==> src/rtl/lot_pkg.sv <==
// Shared types and constants for the lottery input-conditioning slice.
package lot_pkg;

  typedef enum logic [1:0] {
    IDLE,
    PRESS_WAIT,
    HELD,
    RELEASE_WAIT
  } btn_state_e;

  localparam int unsigned BTN_INSERE   = 0;
  localparam int unsigned BTN_FIM      = 1;
  localparam int unsigned BTN_FIM_JOGO = 2;
  localparam int unsigned NUM_BTN      = 3;
  localparam int unsigned NUM_W        = 4;

endpackage

==> src/rtl/lot_input_cond_btn_debounce.sv <==
// One button: polarity normalisation, 2-flop synchroniser, debounce FSM, press pulse.
// Auto-repeat while held is built only when BTN_REPEAT_EN is defined and REPEAT_EN is set.
module btn_debounce
  import lot_pkg::*;
#(
  parameter int unsigned DEBOUNCE_CYCLES = 16,
  parameter bit          ACTIVE_LOW      = 1'b1,
  parameter bit          REPEAT_EN       = 1'b0,
  parameter int unsigned REPEAT_CYCLES   = 64
) (
  input  logic clk_i,
  input  logic reset_i,
  input  logic btn_raw_i,
  output logic press_o,
  output logic active_o
);

  localparam int unsigned CNT_W = $clog2(DEBOUNCE_CYCLES + 1);

  logic             btn_n;
  logic             sync1_q;
  logic             btn_s_q;
  btn_state_e       state_q;
  logic [CNT_W-1:0] cnt_q;
  logic             press_q;
  logic             rep_hit;

  assign btn_n = ACTIVE_LOW ? ~btn_raw_i : btn_raw_i;

  always_ff @(posedge clk_i) begin
    if (reset_i) begin
      sync1_q <= 1'b0;
      btn_s_q <= 1'b0;
    end else begin
      sync1_q <= btn_n;
      btn_s_q <= sync1_q;
    end
  end

`ifdef BTN_REPEAT_EN
  localparam int unsigned REP_W = (REPEAT_CYCLES > 1) ? $clog2(REPEAT_CYCLES) : 1;

  logic [REP_W-1:0] rep_cnt_q;

  assign rep_hit = REPEAT_EN && (state_q == HELD) && btn_s_q &&
                   (rep_cnt_q == REP_W'(REPEAT_CYCLES - 1));

  always_ff @(posedge clk_i) begin
    if (reset_i || !(REPEAT_EN && (state_q == HELD) && btn_s_q)) begin
      rep_cnt_q <= '0;
    end else if (rep_hit) begin
      rep_cnt_q <= '0;
    end else begin
      rep_cnt_q <= rep_cnt_q + REP_W'(1);
    end
  end
`else
  // Repeat parameters are still referenced so the default build carries no dangling ones.
  assign rep_hit = 1'b0 & REPEAT_EN & (REPEAT_CYCLES > 1);
`endif

  always_ff @(posedge clk_i) begin
    if (reset_i) begin
      state_q <= IDLE;
      cnt_q   <= '0;
      press_q <= 1'b0;
    end else begin
      press_q <= 1'b0;
      unique case (state_q)
        IDLE: begin
          if (btn_s_q) begin
            state_q <= PRESS_WAIT;
            cnt_q   <= CNT_W'(1);
          end
        end
        PRESS_WAIT: begin
          if (!btn_s_q) begin
            state_q <= IDLE;
            cnt_q   <= '0;
          end else if (cnt_q == CNT_W'(DEBOUNCE_CYCLES - 1)) begin
            state_q <= HELD;
            cnt_q   <= '0;
            press_q <= 1'b1;
          end else begin
            cnt_q <= cnt_q + CNT_W'(1);
          end
        end
        HELD: begin
          if (!btn_s_q) begin
            state_q <= RELEASE_WAIT;
            cnt_q   <= CNT_W'(1);
          end else if (rep_hit) begin
            press_q <= 1'b1;
          end
        end
        RELEASE_WAIT: begin
          if (btn_s_q) begin
            state_q <= HELD;
            cnt_q   <= '0;
          end else if (cnt_q == CNT_W'(DEBOUNCE_CYCLES - 1)) begin
            state_q <= IDLE;
            cnt_q   <= '0;
          end else begin
            cnt_q <= cnt_q + CNT_W'(1);
          end
        end
        default: begin
          state_q <= IDLE;
          cnt_q   <= '0;
        end
      endcase
    end
  end

  assign press_o  = press_q;
  assign active_o = (state_q != IDLE);

endmodule

==> src/rtl/lot_input_cond.sv <==
// Input conditioning for the lottery FSM: three debounced buttons, arbitration, num capture.
// BTN_REPEAT_EN enables auto-repeat on the insere button.
module lot_input_cond
  import lot_pkg::*;
#(
  parameter int unsigned DEBOUNCE_CYCLES = 16,
  parameter bit          BTN_ACTIVE_LOW  = 1'b1,
  parameter int unsigned NUM_MAX         = 9,
  parameter int unsigned REPEAT_CYCLES   = 64
) (
  input  logic             clk,
  input  logic             reset,
  input  logic             insere_raw,
  input  logic             fim_raw,
  input  logic             fim_jogo_raw,
  input  logic [NUM_W-1:0] num_raw,
  output logic             insere,
  output logic             fim,
  output logic             fim_jogo,
  output logic [NUM_W-1:0] num,
  output logic             num_valid,
  output logic             busy
);

  logic [NUM_BTN-1:0] raw;
  logic [NUM_BTN-1:0] press;
  logic [NUM_BTN-1:0] active;
  logic [NUM_W-1:0]   num_s1_q;
  logic [NUM_W-1:0]   num_s2_q;
  logic [NUM_W-1:0]   num_q;
  logic               num_valid_q;
  logic               busy_q;

  assign raw[BTN_INSERE]   = insere_raw;
  assign raw[BTN_FIM]      = fim_raw;
  assign raw[BTN_FIM_JOGO] = fim_jogo_raw;

  for (genvar i = 0; i < NUM_BTN; i++) begin : g_btn
    btn_debounce #(
      .DEBOUNCE_CYCLES(DEBOUNCE_CYCLES),
      .ACTIVE_LOW     (BTN_ACTIVE_LOW),
      .REPEAT_EN      (i == BTN_INSERE),
      .REPEAT_CYCLES  (REPEAT_CYCLES)
    ) u_btn (
      .clk_i    (clk),
      .reset_i  (reset),
      .btn_raw_i(raw[i]),
      .press_o  (press[i]),
      .active_o (active[i])
    );
  end

  // Fixed priority fim_jogo > fim > insere; losers are simply dropped.
  assign fim_jogo = press[BTN_FIM_JOGO];
  assign fim      = press[BTN_FIM] & ~press[BTN_FIM_JOGO];
  assign insere   = press[BTN_INSERE] & ~press[BTN_FIM] & ~press[BTN_FIM_JOGO];

  always_ff @(posedge clk) begin
    if (reset) begin
      num_s1_q    <= '0;
      num_s2_q    <= '0;
      num_q       <= '0;
      num_valid_q <= 1'b1;
      busy_q      <= 1'b0;
    end else begin
      num_s1_q <= num_raw;
      num_s2_q <= num_s1_q;
      busy_q   <= |active;
      if (insere) begin
        num_q       <= num_s2_q;
        num_valid_q <= (32'(num_s2_q) <= NUM_MAX);
      end
    end
  end

  assign num       = num_q;
  assign num_valid = num_valid_q;
  assign busy      = busy_q;

endmodule

==> config.mk <==
export PLATFORM = asap7
export DESIGN_NAME = lot_input_cond
export DESIGN_NICKNAME = d
export VERILOG_FILES = /design/src/rtl/lot_pkg.sv /design/src/rtl/lot_input_cond_btn_debounce.sv /design/src/rtl/lot_input_cond.sv
export SDC_FILE = /design/constraint.sdc
export NUM_CORES = 1
export LEC_CHECK = 0
export ABC_CLOCK_PERIOD_IN_PS = 289
export BUFFER_PORTS_ARGS = -buffer_cell BUFx2_ASAP7_75t_R
export CORE_AREA = 1 1 9.4 9.6
export CORNER = WC
export DETAILED_ROUTE_END_ITERATION = 10
export DIE_AREA = 0 0 10.4 10.6
export PLACE_DENSITY = 0.66
export SLEW_MARGIN = 20
export SYNTH_ARGS = -nofsm -noshare
export SYNTH_HDL_FRONTEND = slang
export SYNTH_HIERARCHICAL = 1
export SYNTH_MINIMUM_KEEP_SIZE = 0
export SYNTH_SLANG_ARGS = --single-unit
==> constraint.sdc <==
# times in ps, capacitances in fF
create_clock -name clk -period 289 [get_ports clk]
set_clock_uncertainty 15 [all_clocks]
set_input_delay 28.9 -clock clk [delete_from_list [all_inputs] [get_ports clk]]
set_output_delay 28.9 -clock clk [all_outputs]
set_load 1 [all_outputs]
# After elaboration in Yosys (flattened, before gate mapping)
# Index checks and enable logic that the tools add are counted.
[op_classes] n_addsub=3 reduce_logical=16 n_shift=0 n_div=0 n_mul=0 magnitude_cmp=1 n_bitwise=14 n_mux=42 n_eq_ne=24
[ops] operator="two-way mux 5 bit" count=15
[ops] operator="case mux 5 bit (4 select lines)" count=3
[ops] operator="two-way mux 2 bit" count=18
[ops] operator="case mux 2 bit (4 select lines)" count=3
[ops] operator="adder 5 x 1 -> 5 bit (second input constant)" count=3
[ops] operator="equality test 5 x 4 -> 1 bit (second input constant)" count=3
[ops] operator="equality test 2 bit (second input constant)" count=6
[ops] operator="AND reduction 4 bit" count=3
[ops] operator="OR reduction 3 bit" count=4
[ops] operator="inverter 1 bit" count=11
[ops] operator="inequality test 3 x 1 -> 1 bit (second input constant)" count=3
[ops] operator="inequality test 3 bit (second input constant)" count=3
[ops] operator="equality test 2 x 1 -> 1 bit (second input constant)" count=3
[ops] operator="zero test 2 bit" count=3
[ops] operator="inequality test 2 x 1 -> 1 bit (second input constant)" count=3
[ops] operator="inequality test 2 bit (second input constant)" count=3
[ops] operator="AND reduction 2 bit" count=3
[ops] operator="nonzero test 2 bit" count=3
[ops] operator="<= comparator 4 bit (second input constant)" count=1
[ops] operator="bitwise AND 1 bit" count=3
[ops] operator="two-way mux 1 bit" count=3
[totals] ram_bits=0 romBits=0 word_cells=120 register_bits=44 n_memories=0 latch_bits=0

# Logic depth before layout (Yosys ltp)
# Gate-level depths: netlist (run 1).
[logic_depth] word_depth=4 mapped_depth=4 mapped_depth_nobuf=4

# By module
# Netlist (run 1), hierarchy kept.
[modules_own_cells] mod="btn_debounce" seq_area_each_um2=2.916 cells_each=48 area_each_um2=6.561 instances=3
[modules_own_cells] mod="lot_input_cond" seq_area_each_um2=4.082 cells_each=50 area_each_um2=7.771 instances=1

# Worst setup path before layout (run 1)
# Ideal clock, no wire load.
[synth_path] path_kind="register to register" startpoint="reg g_btn[0].u_btn.cnt_q[0]" endpoint="reg g_btn[0].u_btn.press_q" arrival_ps=254.2 stages_incl_launch_ff=4 setup_ps=30.0 path_slack_ps=-10.2 cell_sequence="DFFHQNx1 > OR4x1 > INVx1 > AND5x1"
[synth_between] elab_chain_len=2
[synth_rtl] element="start, declared" line="lot_input_cond_btn_debounce.sv:24" text="logic [CNT_W-1:0] cnt_q;"
[synth_rtl] element="start signal, assigned" line="lot_input_cond_btn_debounce.sv:85" text="cnt_q <= cnt_q + CNT_W'(1);"
[synth_rtl] element="start signal, assigned" line="lot_input_cond_btn_debounce.sv:104" text="cnt_q <= cnt_q + CNT_W'(1);"
[synth_rtl] element="equality test 5 x 4 -> 1 bit" line="lot_input_cond_btn_debounce.sv:80" text="end else if (cnt_q == CNT_W'(DEBOUNCE_CYCLES - 1)) begin"
[synth_rtl] element="two-way mux 1 bit" line="lot_input_cond_btn_debounce.sv:80"
[synth_rtl] element="end signal, assigned" line="lot_input_cond_btn_debounce.sv:68" text="press_q <= 1'b0;"
[synth_rtl] element="end signal, assigned" line="lot_input_cond_btn_debounce.sv:83" text="press_q <= 1'b1;"
[synth_rtl] element="end signal, assigned" line="lot_input_cond_btn_debounce.sv:93" text="press_q <= 1'b1;"
[synth_rtl] element="end, declared" line="lot_input_cond_btn_debounce.sv:25" text="logic press_q;"
# Every way passes these cells.
# A chain may end at the register's enable or synchronous reset.

# Worst setup path in the final report (run 1)
[layout_path] startpoint="reg g_btn[2].u_btn.press_q" endpoint="out insere"
[layout_between] elab_chain_len=2
[layout_rtl] element="start, declared" line="lot_input_cond_btn_debounce.sv:25"
[layout_rtl] element="start signal, assigned" line="lot_input_cond_btn_debounce.sv:66" text="press_q <= 1'b0;"
[layout_rtl] element="start signal, assigned" line="lot_input_cond_btn_debounce.sv:68"
[layout_rtl] element="start signal, assigned" line="lot_input_cond_btn_debounce.sv:83"
[layout_rtl] element="inverter 1 bit" line="lot_input_cond.sv:56" text="assign insere = press[BTN_INSERE] & ~press[BTN_FIM] & ~press[BTN_FIM_JOGO];"
[layout_rtl] element="bitwise AND 1 bit" line="lot_input_cond.sv:56"
[layout_rtl] element="end, declared" line="lot_input_cond.sv:17" text="output logic insere,"
# Every way passes these cells.

==> qor.yml, run 1 <==
critPathBufInv: 3
syn_inst: 194
cts.sinks: 44
cp.arrival_ps: 288
hold_class: "primary input to register"
cts.reportedPaths.clkPinSlew_ps: 69
die_x_microns: 10.4
io_pins: 18
critPathKind: "register to output port"
p_leak_nw: 456
netlist_top_cells_area: "DFFHQNx1 47%, AND3x1 5.1%, INVx1 4.8%"
drv_cap: 0
fillers: 348
antennaDiodeCount: 0
setup_ws_ps: -43.1
syn_area_sq_um: 27.5
cts_made_buffers: 5
whs_ps: 4.03
crit_path_end_kind: "output port"
failed_checks: "negative setup slack"
synthArstFlopShare_pct: 0
die_h_microns: 10.6
outcome: "complete, but fails checks"
rsz0062_at_grt: "true"
worstPathMaxFanout: 3
clock-root-buffer: "BUFx2"
ant_nets: 0
drv_slew: 0
synthesis.nets: 203
power_density_mw_per_mm2: 7470
grtUsageTotal_pct: 4.94
wirelength_microns: 412
synth_warnings: 35
ir_worst_vdd_mv: 2.73
grt_first_pass_wirelength_microns: 722
htree_levels: 2
critPathMaxStageDelay_ps: 96
worstMarginPinSlew_ps: 73.3
path_cells: "INVx2 > NOR2x2 > NAND2x2 > INVx1 > BUFx3"
cp_slowest_cell: "DFFHQNx1"
grt_pass1_vias: 1834
relSlewSlack_pct: 77.1
drc: 0
setup_viol: 15
synth_cell_types: 27
dpl.hpwl_microns: 288
gr-total-overflow: 0
synth_flop_cell: "DFFHQNx1"
syn_avg_cell_area_sq_um: 0.142
syn2layout_area_growth_pct: 28.3
finalCritPeriodShare_pct: 115
grt_max_degree: 16
cp.required_ps: 245
synth_sequential_area_ratio_pct: 46.7
design.die.area_sq_um: 110
synth.top_cells.by_count: "44 x DFFHQNx1, 30 x INVx1, 16 x AND3x1"
layout.nets: 280
cp-start-kind: "register"
routabilityCongestion: 0.500
start_util_pct: 39.2
viasPerCell: 5.47
core_sq_um: 70.1
final-seq-area_sq_um: 12.8
ys_ff_latch: 44
cts_max_path_buffers: 2
r2r_setup_slack_ps: -11
clock.fmax_mhz: 3010
cts_tree: "built"
multi_input_comb_area_sq_um: 12.1
drive_gt1_share_pct: 46.0
synth.most_common_cell: "DFFHQNx1"
worst_path_dominant_cell_family: "flip-flops"
p_total_w: 0.000263
synth_top_area_cell: "DFFHQNx1"
vias: 1826
routedWlPerCell_microns: 1.23
first_pass_iters: 4
yosysTopAreaCellShare_pct: 46.7
clk_latency_ps: 86
final-hold-violation-count: 0
io_buffers: 17
row_count: 31
drtIter0Drc: 14
post-route-min-period_ps: 332
-- state kept, by name, summed over array words and instances, names as in the netlist --
register / count
g_btn.u_btn/state_q: 6
num_valid: 1
num: 4
num_s1_q: 4
g_btn.u_btn/cnt_q: 15
busy: 1
g_btn.u_btn/btn_s_q: 3
g_btn.u_btn/press_o: 3
num_s2_q: 4
g_btn.u_btn/sync1_q: 3
-- final cells by class --
cell class / instances / area share, %
clock inverters: 2 / 0.538
flip-flops and latches: 44 / 36.4
well taps: 62 / 5.13
clock buffers: 6 / 2.28
inverters: 31 / 4.22
multi-input cells: 109 / 34.4
repair buffers: 80 / 17.0
-- cell usage in the layout (no fill, tap or decap), drive strengths merged --
cell	netlist	layout
BUF	10	86
DFFHQN	44	44
INV	31	33
AND3	16	16
NOR2	14	14
OR3	13	13
NAND2	8	8
AND2	7	7
AOI21	7	7
XNOR2	6	6
OA21	6	6
AND4	6	6
AOI211	4	4
AND5	4	4
XOR2	3	3
OR4	3	3
OA22	3	3
OAI21	3	3
OA211	3	3
AOI221	3	3
-- cell families (layout without fill, tap and decap cells) --
| logic type | Yosys count | in the layout | share of synthesized area [%] |
|---|---|---|---|
| and+or+nand+nor | 71 | 71 | 24.7 |
| DFF | 44 | 44 | 46.7 |
| buffers and inverters | 41 | 119 | 9.13 |
| AOI/OAI and AO/OA | 29 | 29 | 14.1 |
| xor gates and xnor gates | 9 | 9 | 5.26 |
-- routing by layer --
layer | part of all wire (%) | up-vias | GRT usage, % | wire length (microns)
M1 | - | 798 | - | -
M2 | 42 | 953 | 10.2 | 174
M3 | 49 | 61 | 10.5 | 203
M4 | 5.6 | 14 | 1.71 | 23
M5 | 2.4 | 0 | 1.54 | 10
M6 | 0 | 0 | 0 | 0
M7 | 0 | - | 0 | 0
-- path summary, 6_finish.rpt --
path,cells past startpoint,start,end
setup / recovery,5,g_btn[2].u_btn/press_o$_SDFF_PP0_,insere
hold / removal,4,reset,g_btn[2].u_btn/btn_s_q$_SDFF_PP0_
setup reg to reg,3,g_btn[0].u_btn/state_q[1]$_SDFFE_PP0P_,g_btn[0].u_btn/cnt_q[3]$_SDFFE_PP0P_
hold reg to reg,1,g_btn[1].u_btn/sync1_q$_SDFF_PP0_,g_btn[1].u_btn/btn_s_q$_SDFF_PP0_
-- metrics by stage --
step / area [sq um] / setup WS, ps / setup TNS [ps] / utilization, % / std cells
CTS: 35.1 / -47.4 / -151 / 50.1 / 333
global route: 35.2 / -56.1 / -304 / 50.3 / 334
global placement: 31.3 / -1.09 / -1.09 / 44.6 / 287
finish: 35.2 / -43.1 / -159 / 50.3 / 334
floorplan: 27.5 / -6.41 / -57.0 / - / 194
detailed placement: 31.3 / -3.05 / -6.22 / 44.6 / 287
-- timing repair --
action,4_1_cts,5_1_grt
hold buffers,27,0
pin swaps,10,9
setup buffers,11,2
resized for setup,4,3
endpoints found under the setup margin,16,23
hold endpoints to repair,17,0
-- worst reg2reg max path: cells and delay by family (launching register included) --
family           cells  stage delay [ps]
XOR/XNOR             1               66
AO/OA/AOI/OAI        1               33
AND/OR/NAND/NOR      1               55
flip-flops           1              109
-- power breakdown --
group | internal, W | switching [W] | total [W]
clock network | 0.0000447 | 0.0000502 | 0.0000949
logic | 0.0000122 | 0.0000100 | 0.0000225
registers | 0.000144 | 0.00000178 | 0.000146
(Power assumes the default switching activity.)
==> run 2, diff against run 1 <==
ABC_AREA = 1   (was unset)
CORE_AREA = 1 1 10.3 10.5   (was 1 1 9.4 9.6)
DIE_AREA = 0 0 11.3 11.5   (was 0 0 10.4 10.6)
PLACE_DENSITY = 0.65   (was 0.66)
==> run 2 against run 1 <==
  * Critical path type unchanged
  * Worst setup slack lost 4.7 ps
  * Sequential power is essentially flat
  * The flow still finishes with violations (negative setup slack)
  * Critical path depth is the same
  * Final cell count grew 19%
  * Critical endpoint unchanged
==> qor.yml, run 2 <==
outcome: "complete, but fails checks"
failed_checks: "negative setup slack"
setup_ws_ps: -47.8  # -4.73 ps
drive_gt1_share_pct: 44.4  # -1.5 points
synth_cell_types: 25  # -7.4%
cts_tree: "built"
synth_flop_cell: "DFFHQNx1"
synthArstFlopShare_pct: 0  # unchanged
final-hold-violation-count: 0  # unchanged
synth.most_common_cell: "DFFHQNx1"
drv_cap: 0  # unchanged
synth.top_cells.by_count: "44 x DFFHQNx1, 38 x INVx1, 28 x AOI21x1"
vias: 2065  # +13%
cts_max_path_buffers: 2  # unchanged
worstMarginPinSlew_ps: 91.2  # +17.9 ps
clock-root-buffer: "BUFx2"
ant_nets: 0  # unchanged
io_pins: 18  # unchanged
start_util_pct: 39.4  # +0.22 points
final_cell_mix: "75 x BUFx2, 44 x DFFHQNx1, 31 x INVx1, 28 x AOI21x1, 21 x NOR2x1"
gr-total-overflow: 0  # unchanged
synth_warnings: 35  # unchanged
critPathKind: "register to output port"
post-route-min-period_ps: 337  # +4.73 ps
stdcell_count: 399  # +19%
syn_avg_cell_area_sq_um: 0.132  # -6.7%
post-place-cells: 354  # +23%
p_total_w: 0.000267  # +1.5%
die_h_microns: 11.5  # +8.5%
rsz0062_at_grt: "true"
largest_register_ffs: 15  # unchanged
routabilityCongestion: 0.491  # -1.8%
fillers: 429  # +23%
htree_levels: 2  # unchanged
synth_top_area_cell: "DFFHQNx1"
netlist_top_cells_area: "DFFHQNx1 38%, AOI21x1 9.8%, NOR2x1 6.0%"
yosysTopAreaCellShare_pct: 38.4  # -8.3 points
p_leak_nw: 555  # +22%
finalCritPeriodShare_pct: 117  # +1.6 points
synth_sequential_area_ratio_pct: 38.4  # -8.3 points
dpl.hpwl_microns: 325  # +13%
whs_path_depth: 5  # +1
drv_slew: 0  # unchanged
antennaDiodeCount: 0  # unchanged
setup_viol: 14  # -1
power_density_mw_per_mm2: 6440  # -14%
io_buffers: 17  # unchanged
cp.arrival_ps: 293  # +5 ps
largest_register: "g_btn.u_btn/cnt_q"
clk_latency_ps: 87  # about the same
cts.reportedPaths.clkPinSlew_ps: 72  # +3 ps
grtUsageTotal_pct: 4.54  # -0.40 points
drtIter0Drc: 30  # +16
syn_area_sq_um: 33.4  # +22%
cts_made_buffers: 5  # unchanged
routedWlPerCell_microns: 1.10  # -11%
first_pass_iters: 2  # -2
row_count: 34  # +9.7%
viasPerCell: 5.18  # -5.3%
ir_worst_vdd_mv: 2.33  # -15%
drc: 0  # unchanged
final_util_pct: 48.9  # -1.4 points
syn_inst: 253  # +30%
layout.nets: 339  # +21%
wirelength_microns: 440  # +6.8%
final_common_cell: "BUFx2"
cp-start-kind: "register"
grt_pass1_vias: 2027  # +11%
cts.sinks: 44  # unchanged
grt_first_pass_wirelength_microns: 788  # +9.1%
grt_max_degree: 20  # +4
worstPathMaxFanout: 3  # unchanged
r2r_cells: 5  # +2
whs_ps: 0.0585  # -3.97 ps
cp.required_ps: 245  # about the same
fin_setup_tns_ps: -156  # +3.01 ps
hold_class: "primary input to register"
design.die.area_sq_um: 130  # +18%
clock.fmax_mhz: 2970  # -1.4%
syn2layout_area_growth_pct: 24.0
synthesis.nets: 262  # +29%
reg.largest.list: "g_btn.u_btn/cnt_q x15, g_btn.u_btn/state_q x6"
crit_path_end_kind: "output port"
relSlewSlack_pct: 71.5  # -5.6 points
core_sq_um: 84.8  # +21%
ys_ff_latch: 44  # unchanged
die_x_microns: 11.3  # +8.7%
-- run 2: cell count changes in the layout (fill, tap and decap cells not counted), sizes merged, moves of 6 or more --
cell and delta:
NAND2 +13, AND4 -6, OR3 -10, NAND3 +11, NOR3 +6, AND3 -10
OAI21 +10, AOI21 +21, NOR2 +18, INV +22
-- run 2: through the flow --
step / cell area [sq um] / worst slack, ps
floorplan: 33.4 / -3.62
global placement: 37.1 / 0.637
detailed placement: 37.1 / -6.19
CTS: 40.9 / -51.5
global route: 41.4 / -64.2
finish: 41.4 / -47.8
-- run 2: cell type report --
class | count | area [sq um] | share of cell area (%)
inverters | 53 | 2.80 | 6.76
repair buffers | 85 | 6.74 | 16.3
clock inverters | 2 | 0.190 | 0.457
multi-input cells | 141 | 16.1 | 38.8
clock buffers | 6 | 0.802 | 1.94
well taps | 68 | 1.98 | 4.79
flip-flops and latches | 44 | 12.8 | 31.0
-- run 2: timing repair --
action | 4_1_cts | 5_1_grt
setup endpoints to repair | 15 | 28
setup buffers | 8 | 5
hold buffers | 26 | 0
pin swaps | 5 | 9
gates resized for setup | 14 | 9
endpoints found under the hold margin | 18 | 0
-- run 2: path summary, 6_finish.rpt --
check                                               from                                endpoint  slack, ps
setup / recovery       g_btn[1].u_btn/press_o$_SDFF_PP0_                                  insere        -48
hold / removal                                     reset  g_btn[0].u_btn/state_q[1]$_SDFFE_PP0P_       0.06
setup reg to reg  g_btn[0].u_btn/state_q[1]$_SDFFE_PP0P_    g_btn[0].u_btn/cnt_q[3]$_SDFFE_PP0P_        -14
hold reg to reg        g_btn[2].u_btn/sync1_q$_SDFF_PP0_       g_btn[2].u_btn/btn_s_q$_SDFF_PP0_         49
-- run 2: layer usage --
layer	routed length [microns]	vias to the layer above	track usage (%)	part of all wire, %
M6	0	0	0	0
M4	32	13	1.61	7.3
M2	187	1063	10.3	43
M5	13	0	1.42	3.0
M3	207	71	8.88	47
M1	-	918	-	-
M7	0	-	0	0
-- run 2: critical path, cell delays in order, from the launching register on --
cell,delay (ps)
DFFHQNx1,94
INVx2,31
INVx8,16
NAND3x2,26
INVx4,15
BUFx6f,25
-- run 2: power breakdown --
part,switching (W),internal (W)
registers,0.00000213,0.000144
clock network,0.0000514,0.0000447
logic,0.0000128,0.0000117
total,0.0000663,0.000200
-- run 2: kinds of logic after synthesis --
kind of cell,count (synthesis),share of synthesized area (%)
AOI/OAI and AO/OA,50,17.2
buffers and inverters,68,13.7
DFF,44,38.4
and+or+nand+nor,88,29.1
xor gates and xnor gates,3,1.57
==> run 3, diff against run 2 <==
ABC_CLOCK_PERIOD_IN_PS = 307   (was 289)
clock period = 307 ps   (was 289 ps; I/O delays follow)
==> run 3 against run 2 <==
  * The run still ends with negative setup slack unresolved
  * First-iteration DRC count fell by 6.7%
  * Utilization is 1.8 points lower
  * Register-to-register slack better by 19 ps
  * Non-clock buffer count down 12
  * Flip-flop and latch count is the same
  * Final cell count shrank 3.0%
  * Global-route usage fell by 0.063 points
  * Worst setup slack improved by 23 ps
  * Routed wire length shrank 3.2%
  * Final area is 3.8% lower
  * Critical path type unchanged
  * Die area unchanged
==> qor.yml, run 3 (synthesized netlist as in run 2, its figures left out) <==
setup_viol: 2  # -12
routedWlPerCell_microns: 1.10  # -0.18%
crit_path_end_kind: "output port"
m4_length_microns: 27  # -16%
layout.nets: 327  # -3.5%
worst_path_dominant_cell_family: "buffers and inverters"
grt_first_pass_wirelength_microns: 768  # -2.5%
whs_ps: 4.80  # +4.74 ps
cp_slowest_cell: "DFFHQNx1"
design.die.area_sq_um: 130  # unchanged
final_common_cell: "BUFx2"
post-route-min-period_ps: 332
grt_max_degree: 27  # +35%
ant_nets: 0  # unchanged
clk_latency_ps: 81  # -5 ps
grt_pass1_vias: 1966  # -3.0%
wirelength_microns: 426  # -3.2%
antennaDiodeCount: 0  # unchanged
cts_max_path_buffers: 2  # unchanged
critPathKind: "register to output port"
cts.reportedPaths.clkPinSlew_ps: 61  # -11 ps
cts_made_buffers: 5  # unchanged
drtIter0Drc: 28  # -6.7%
drv_slew: 0  # unchanged
clock-root-buffer: "BUFx2"
core_sq_um: 84.8  # unchanged
crit_top_cell: "BUFx3"
final-hold-violation-count: 0  # unchanged
setup_ws_ps: -24.9  # +22.9 ps
syn2layout_area_growth_pct: 19.4
power_density_mw_per_mm2: 6050  # -6.2%
start_util_pct: 39.4  # unchanged
cts_tree: "built"
die_x_microns: 11.3  # unchanged
p_leak_nw: 505  # -9.0%
reg.largest.list: "g_btn.u_btn/cnt_q x15, g_btn.u_btn/state_q x6"
cts.sinks: 44  # unchanged
largest_register_ffs: 15  # unchanged
cp.arrival_ps: 286  # -7 ps
relSlewSlack_pct: 50.0  # -21 points
drv_cap: 0  # unchanged
critPathBufInv: 4  # unchanged
row_count: 34  # unchanged
htree_levels: 2  # unchanged
critPathMaxStageDelay_ps: 91  # -2 ps
worstPathMaxFanout: 3  # unchanged
outcome: "complete, but fails checks"
ir_worst_vdd_mv: 2.44  # +4.7%
io_pins: 18  # unchanged
viasPerCell: 5.06  # -2.2%
fin_setup_tns_ps: -48.3  # +108 ps
io_buffers: 17  # unchanged
dpl.hpwl_microns: 317  # -2.5%
path_cells: "INVx2 > INVx8 > BUFx3 > NOR2x1 > BUFx3"
finalCritPeriodShare_pct: 108
grtUsageTotal_pct: 4.48  # -0.063 points
wl_m2_microns: 174  # -7.0%
wl_m3_microns: 211  # +1.9%
failed_checks: "negative setup slack"
final_cell_mix: "72 x BUFx2, 44 x DFFHQNx1, 36 x INVx1, 28 x AOI21x1, 23 x NOR2x1"
routabilityCongestion: 0.513  # +4.4%
worstMarginPinSlew_ps: 160  # +68.7 ps
die_h_microns: 11.5  # unchanged
drive_gt1_share_pct: 40.1  # -4.3 points
largest_register: "g_btn.u_btn/cnt_q"
rsz0062_at_grt: "true"
drc: 0  # unchanged
cp.required_ps: 261  # +16 ps
clock.fmax_mhz: 3010
cp-start-kind: "register"
gr-total-overflow: 0  # unchanged
first_pass_iters: 3  # +1
vias: 1958  # -5.2%
hold_class: "primary input to register"
==> run 3: final timing paths <==
kind / startpoint / to / slack, ps / cells past startpoint
setup / recovery: g_btn[1].u_btn/press_o$_SDFF_PP0_ / fim / -25 / 5
hold / removal: insere_raw / g_btn[0].u_btn/sync1_q$_SDFF_PP0_ / 5 / 5
setup reg to reg: g_btn[1].u_btn/state_q[1]$_SDFFE_PP0P_ / g_btn[1].u_btn/cnt_q[3]$_SDFFE_PP0P_ / 5 / 4
hold reg to reg: g_btn[2].u_btn/sync1_q$_SDFF_PP0_ / g_btn[2].u_btn/btn_s_q$_SDFF_PP0_ / 51 / 1
==> run 3: area by class of cell <==
type,instances,area [sq um]
Sequential cell,44,12.8
Inverter,53,2.73
Tap cell,68,1.98
Timing Repair Buffer,73,5.47
Fill cell,431,44.9
Clock buffer,8,0.889
Multi-Input combinational cell,141,16.0
==> run 3: metrics by stage <==
stage | setup slack (ps) | total power, W | cell area (sq um) | instances | util, %
2_1_floorplan | 11.4 | 0.000159 | 33.4 | 253 | -
6_report | -24.9 | 0.000241 | 39.9 | 387 | 47.0
4_1_cts | -28.7 | 0.000243 | 39.5 | 382 | 46.6
5_1_grt | -37.4 | 0.000248 | 39.9 | 387 | 47.0
3_5_place_dp | 10.0 | 0.000161 | 36.2 | 343 | 42.7
3_3_place_gp | 12.9 | 0.000161 | 36.2 | 343 | 42.7
==> run 3: power by group <==
| group | switching (W) | internal [W] | total (W) | leakage (nW) |
|---|---|---|---|---|
| Clock | 0.0000423 | 0.0000391 | 0.0000814 | 15.1 |
| Combinational | 0.0000119 | 0.0000102 | 0.0000224 | 374 |
| Sequential | 0.00000198 | 0.000135 | 0.000137 | 116 |
==> run 3: timing repair <==
action                                 CTS  global route
setup buffers                            6             5
endpoints found under the hold margin   13             0
resized for setup                        6             1
pin swaps                                1             4
setup endpoints to repair                2             9
hold buffers                            25             0
==> run 3: tightest hold or removal path: stages <==
cell and delay (ps):
BUFx2 19, BUFx2 23, BUFx2 23, NOR2x1 11, BUFx2 26
==> run 3: routing by layer <==
metal  part of all wire, %  vias up  track usage (%)
M7                       0        -                0
M6                       0        0                0
M5                     2.8        0             1.39
M4                     6.3       10             1.80
M3                      50       45             8.95
M2                      41     1010             9.73
M1                       -      893                -
